<file path="config.mk">
export PLATFORM = asap7
export DESIGN_NAME = dma_copy
export DESIGN_NICKNAME = d
export VERILOG_FILES = /design/src/rtl/dma_copy.sv
export SDC_FILE = /design/constraint.sdc
export NUM_CORES = 1
export LEC_CHECK = 0
export ABC_AREA = 1
export ABC_CLOCK_PERIOD_IN_PS = 770
export BUFFER_PORTS_ARGS = -buffer_cell BUFx2_ASAP7_75t_R
export CORE_MARGIN = 1
export CORE_UTILIZATION = 57
export CORNER = TC
export CTS_CLUSTER_DIAMETER = 8
export DETAILED_ROUTE_END_ITERATION = 6
export PLACE_DENSITY_LB_ADDON = 0.25
export SETUP_SLACK_MARGIN = 15.0
export SLEW_MARGIN = 5
export SYNTH_ARGS = -nofsm -noshare
export SYNTH_HDL_FRONTEND = slang
export SYNTH_SLANG_ARGS = --single-unit
export TNS_END_PERCENT = 50
</file>
<file path="constraint.sdc">
# times in ps, capacitances in fF
create_clock -name clk -period 770 [get_ports clk]
set_clock_uncertainty 5 [all_clocks]
set_input_delay 154 -clock clk [delete_from_list [all_inputs] [get_ports clk]]
set_output_delay 154 -clock clk [all_outputs]
set_load 3 [all_outputs]
</file>
<file path="src/rtl/dma_copy.sv">
// dma_copy: block-transfer engine driving a simple dual-port RAM.
//   COPY moves `length` words from src to dst through a one-word pipeline.
//   FILL writes `fill_val` to `length` words starting at dst.
//   RAM enables are combinational and gated by bus_grant.
// Ports:
//   clk, rst (async, active-low)
//   start, mode, src_addr, dst_addr, length, fill_val : transfer request
//   bus_grant : RAM ownership for this cycle
//   busy, done : status (done is a one-cycle pulse)
//   ram_r_addr/ram_r_en/ram_dout : registered read port
//   ram_w_addr/ram_w_en/ram_din  : write port
module dma_copy #(
  parameter int unsigned addr_width = 12,
  parameter int unsigned data_width = 8,
  parameter int unsigned len_width  = 13
) (
  input  logic                  clk,
  input  logic                  rst,
  input  logic                  start,
  input  logic                  mode,
  input  logic [addr_width-1:0] src_addr,
  input  logic [addr_width-1:0] dst_addr,
  input  logic [len_width-1:0]  length,
  input  logic [data_width-1:0] fill_val,
  input  logic                  bus_grant,
  output logic                  busy,
  output logic                  done,
  output logic [addr_width-1:0] ram_r_addr,
  output logic                  ram_r_en,
  input  logic [data_width-1:0] ram_dout,
  output logic [addr_width-1:0] ram_w_addr,
  output logic                  ram_w_en,
  output logic [data_width-1:0] ram_din
);

  typedef enum logic [1:0] {
    S_IDLE,
    S_RUN,
    S_FLUSH,
    S_DONE
  } state_e;

  state_e                state_q, state_d;
  logic                  mode_q, mode_d;
  logic [addr_width-1:0] src_q, src_d;
  logic [addr_width-1:0] dst_q, dst_d;
  logic [len_width-1:0]  len_q, len_d;
  logic [data_width-1:0] fill_q, fill_d;
  logic [len_width-1:0]  rd_cnt_q, rd_cnt_d;
  logic [len_width-1:0]  wr_cnt_q, wr_cnt_d;
  // rd_pend: a read was issued last cycle, so ram_dout carries a word now
  logic                  rd_pend_q, rd_pend_d;
  // hold: word parked while the bus was withdrawn
  logic                  hold_vld_q, hold_vld_d;
  logic [data_width-1:0] hold_q, hold_d;

  // State and datapath registers
  always_ff @(posedge clk or negedge rst) begin
    if (!rst) begin
      state_q    <= S_IDLE;
      mode_q     <= 1'b0;
      src_q      <= '0;
      dst_q      <= '0;
      len_q      <= '0;
      fill_q     <= '0;
      rd_cnt_q   <= '0;
      wr_cnt_q   <= '0;
      rd_pend_q  <= 1'b0;
      hold_vld_q <= 1'b0;
      hold_q     <= '0;
    end else begin
      state_q    <= state_d;
      mode_q     <= mode_d;
      src_q      <= src_d;
      dst_q      <= dst_d;
      len_q      <= len_d;
      fill_q     <= fill_d;
      rd_cnt_q   <= rd_cnt_d;
      wr_cnt_q   <= wr_cnt_d;
      rd_pend_q  <= rd_pend_d;
      hold_vld_q <= hold_vld_d;
      hold_q     <= hold_d;
    end
  end

  // Next-state and RAM port control
  always_comb begin
    state_d    = state_q;
    mode_d     = mode_q;
    src_d      = src_q;
    dst_d      = dst_q;
    len_d      = len_q;
    fill_d     = fill_q;
    rd_cnt_d   = rd_cnt_q;
    wr_cnt_d   = wr_cnt_q;
    rd_pend_d  = 1'b0;
    hold_vld_d = hold_vld_q;
    hold_d     = hold_q;
    ram_r_en   = 1'b0;
    ram_r_addr = '0;
    ram_w_en   = 1'b0;
    ram_w_addr = '0;
    ram_din    = '0;

    unique case (state_q)
      S_IDLE: begin
        if (start) begin
          mode_d     = mode;
          src_d      = src_addr;
          dst_d      = dst_addr;
          len_d      = length;
          fill_d     = fill_val;
          rd_cnt_d   = '0;
          wr_cnt_d   = '0;
          hold_vld_d = 1'b0;
          state_d    = (length == '0) ? S_DONE : S_RUN;
        end
      end

      S_RUN, S_FLUSH: begin
        if (mode_q) begin
          if (bus_grant) begin
            ram_w_en   = 1'b1;
            ram_w_addr = dst_q + addr_width'(wr_cnt_q);
            ram_din    = fill_q;
            wr_cnt_d   = wr_cnt_q + len_width'(1);
          end
          if (wr_cnt_d == len_q) state_d = S_DONE;
        end else begin
          if (bus_grant) begin
            if (hold_vld_q) begin
              // Drain the parked word; the read slot is given up this cycle
              ram_w_en   = 1'b1;
              ram_w_addr = dst_q + addr_width'(wr_cnt_q);
              ram_din    = hold_q;
              wr_cnt_d   = wr_cnt_q + len_width'(1);
              hold_vld_d = 1'b0;
            end else begin
              if (rd_pend_q) begin
                ram_w_en   = 1'b1;
                ram_w_addr = dst_q + addr_width'(wr_cnt_q);
                ram_din    = ram_dout;
                wr_cnt_d   = wr_cnt_q + len_width'(1);
              end
              if (rd_cnt_q < len_q) begin
                ram_r_en   = 1'b1;
                ram_r_addr = src_q + addr_width'(rd_cnt_q);
                rd_cnt_d   = rd_cnt_q + len_width'(1);
                rd_pend_d  = 1'b1;
              end
            end
          end else if (rd_pend_q) begin
            hold_d     = ram_dout;
            hold_vld_d = 1'b1;
          end
          if (state_q == S_RUN && rd_cnt_d == len_q) state_d = S_FLUSH;
          if (state_q == S_FLUSH && wr_cnt_d == len_q) state_d = S_DONE;
        end
      end

      S_DONE: state_d = S_IDLE;

      default: state_d = S_IDLE;
    endcase
  end

  assign busy = (state_q == S_RUN) || (state_q == S_FLUSH);
  assign done = (state_q == S_DONE);

endmodule

</file>
==> summary.txt <==
WL M2: 881 um
global-route wire length before repair: 3780 um
vias per cell: 6.97
Hold Vio Cnt, Final: 0
Top Ports: 94
Leak: 92.4 nW
Pre-antenna DRT Iters: 3
Mapped Cells: 949
PostCTS Resize Cnt: 0
setup tns final: 0 ps
CTS buffer count: 9
Clock Tree Root: BUFx4
# Post-CTS Setup Buffers: 0
vias after detailed routing: 8404
Area contributors post-synth: DFFASRHQNx1 (27%), NOR2x1 (12%), NAND2x1 (8.2%), OAI21x1 (6.2%), AO21x1 (5.2%)
detailed placer's ending HPWL: 1860 um
period utilization: 92.6%
WL per Instance: 1.93 um
Yosys warnings: 1
Final #Nets: 1159
Mapped Area: 117 um2
design area: 129 um2
Startpoint Class: flop
crit path max fanout: 5
max-cap viol count: 0
DR DRC count: 0
Final Slew Violations: 0
Final Non-Filler Cells: 1205
Final Power: 0.934 mW
pre-CTS setup slack: 117 ps
area grow syn2layout: 10.2%
VDD IR max: 2.47 mV
outcome: finished clean
Max Root-Sink Buffers: 2
f_max: 1400 MHz
# diodes: 0
Critical-path top delay cell: DFFASRHQNx1
CP arrival: 554 ps
Avg Synthesized Cell Area: 0.123 um2
Buf+Inv Stages, Crit Path: 4
# port buffers: 93
RSZ-0062 raised after global routing: no
# setup viols final: 0
final worst slack: 57.1 ps
critical-path cell list: OR2x2, FAx1, INVx1, FAx1, FAx1, INVx1, FAx1, NOR2x1, OR3x1, INVx1, OR3x1, AO22x1, NOR2x1, OA22x2, AND2x2, OA21x2, BUFx2
Iteration-0 DRC Markers: 161
vias in the first global route: 7910
Clock H-tree levels: 3
max incr delay on CP: 75 ps
CP Class: flop to primary output
Cell Area, Placed: 127 um2
die height: 16.3 um
WL M4: 270 um
M3 wire length: 1140 um
cell mode on critical path: FAx1
Main synth FF type: DFFASRHQNx1
Congestion Overflow GR: 0
layout cell share with drive strength beyond 1: 24.2%
post-synth top area cell: DFFASRHQNx1
post-synthesis register bit count: 84
required time of the critical path: 611 ps
DIE AREA: 266 um2
CP top delay family: simple AND/OR/NAND/NOR gates
largest net degree at the start of global routing: 94
Worst-path clk slew: 28 ps
Initial Util: 58.3%
Setup crit end kind: primary output
worst-margin pin slew: 261 ps
clk sink count: 84
WL final: 2330 um
count leader, synth: NOR2x1
die width: 16.3 um
CTS tree: built
PD cells: 7260 mW/mm2
Hold WC Path Type: flop to flop
Slew HR: 18.4%
Placed Cells: 1186
Global Route Usage Sum: 10.9%
row cnt: 52
Hold Buf Count CTS: 0
Yosys top cell area share: 27.3%
async set-reset flop share out of synthesis: 100%
post-route ant nets: 0
Seq/Total Area, Yosys: 27.3%
worst skew pair latency: 66 ps
crit path time final: 713 ps
routability cong.: 0.582
core area: 200 um2
Unique masters post-synth: 41
most frequent cells after synthesis: NOR2x1 (162), NAND2x1 (109), INVx1 (98), DFFASRHQNx1 (84), AO21x1 (70)
==> power by group <==
part           internal (mW)  switching [mW]
Sequential             0.186          0.0905
Clock                 0.0370          0.0484
Combinational          0.246           0.326
Total                  0.468           0.465
==> worst min-delay path: stages, from the launching register on <==
cell and delay (ps):
DFFASRHQNx1 62, NOR2x1 14, AO21x1 19
==> flip-flops by register name, indices dropped and copies added, names as in the netlist <==
register and flops:
len_q 13, rd_cnt_q 13, wr_cnt_q 13, dst_q 12, src_q 12, fill_q 8, hold_q 8, state_q 2
hold_vld_q 1, mode_q 1, rd_pend_q 1
==> through the flow <==
stage	util (%)	hold slack, ps
3_5_place_dp	63.2	73.2
4_1_cts	64.1	72.7
3_3_place_gp	63.2	72.7
6_report	64.3	72.0
5_1_grt	64.3	74.7
2_1_floorplan	-	69.8
==> routing by layer <==
layer  track usage [%]  up-vias  share of wire (%)
M1                   -     3275                  -
M2                26.2     4599                 38
M3                22.0      475                 49
M4                3.19       55                 12
M5                1.69        0                1.8
M6                   0        0                  0
M7                   0        -                  0
==> worst paths after layout <==
path	slack [ps]	start	cells past startpoint	to
max	57	rd_cnt_q[0]$_DFFE_PN0P_	17	ram_r_addr[11]
min	72	src_q[4]$_DFFE_PN0P_	2	src_q[4]$_DFFE_PN0P_
max reg2reg	220	rd_cnt_q[11]$_DFFE_PN0P_	16	state_q[0]$_DFFE_PN0P_
min reg2reg	72	src_q[4]$_DFFE_PN0P_	2	src_q[4]$_DFFE_PN0P_
max in group asynchronous	522	rst	2	wr_cnt_q[6]$_DFFE_PN0P_
min in group asynchronous	87	rst	1	src_q[8]$_DFFE_PN0P_
==> cells in the final DEF (no fill, tap or decap), types with 31 or more instances in the layout <==
master / instances
NOR2x1: 162
AND3x1: 31
BUFx2: 93
XOR2x2: 38
NAND2x1: 109
AO21x1: 70
OAI21x1: 62
TIEHIx1: 84
AOI21x1: 46
INVx1: 98
DFFASRHQNx1: 84
==> cell type report <==
class                           instances  area, um2
Clock inverter                          4      0.379
Timing Repair Buffer                  102       7.63
Tap cell                              104       3.03
Inverter                              113       5.25
Tie cell                               84       3.67
Clock buffer                           12       1.44
Multi-Input combinational cell        702       75.4
Fill cell                            1175       71.5
Sequential cell                        84       31.8
==> cells by family after synthesis <==
logic type / share of synthesized area, %
and+or+nand+nor: 33.9
AOI/OAI and AO/OA: 22.3
buffers and inverters: 8.14
DFF: 27.3
xor gates and xnor gates: 7.32
adders and majority gates: 0.987
other: 0.0375
Power figures use the tool's default switching activity.
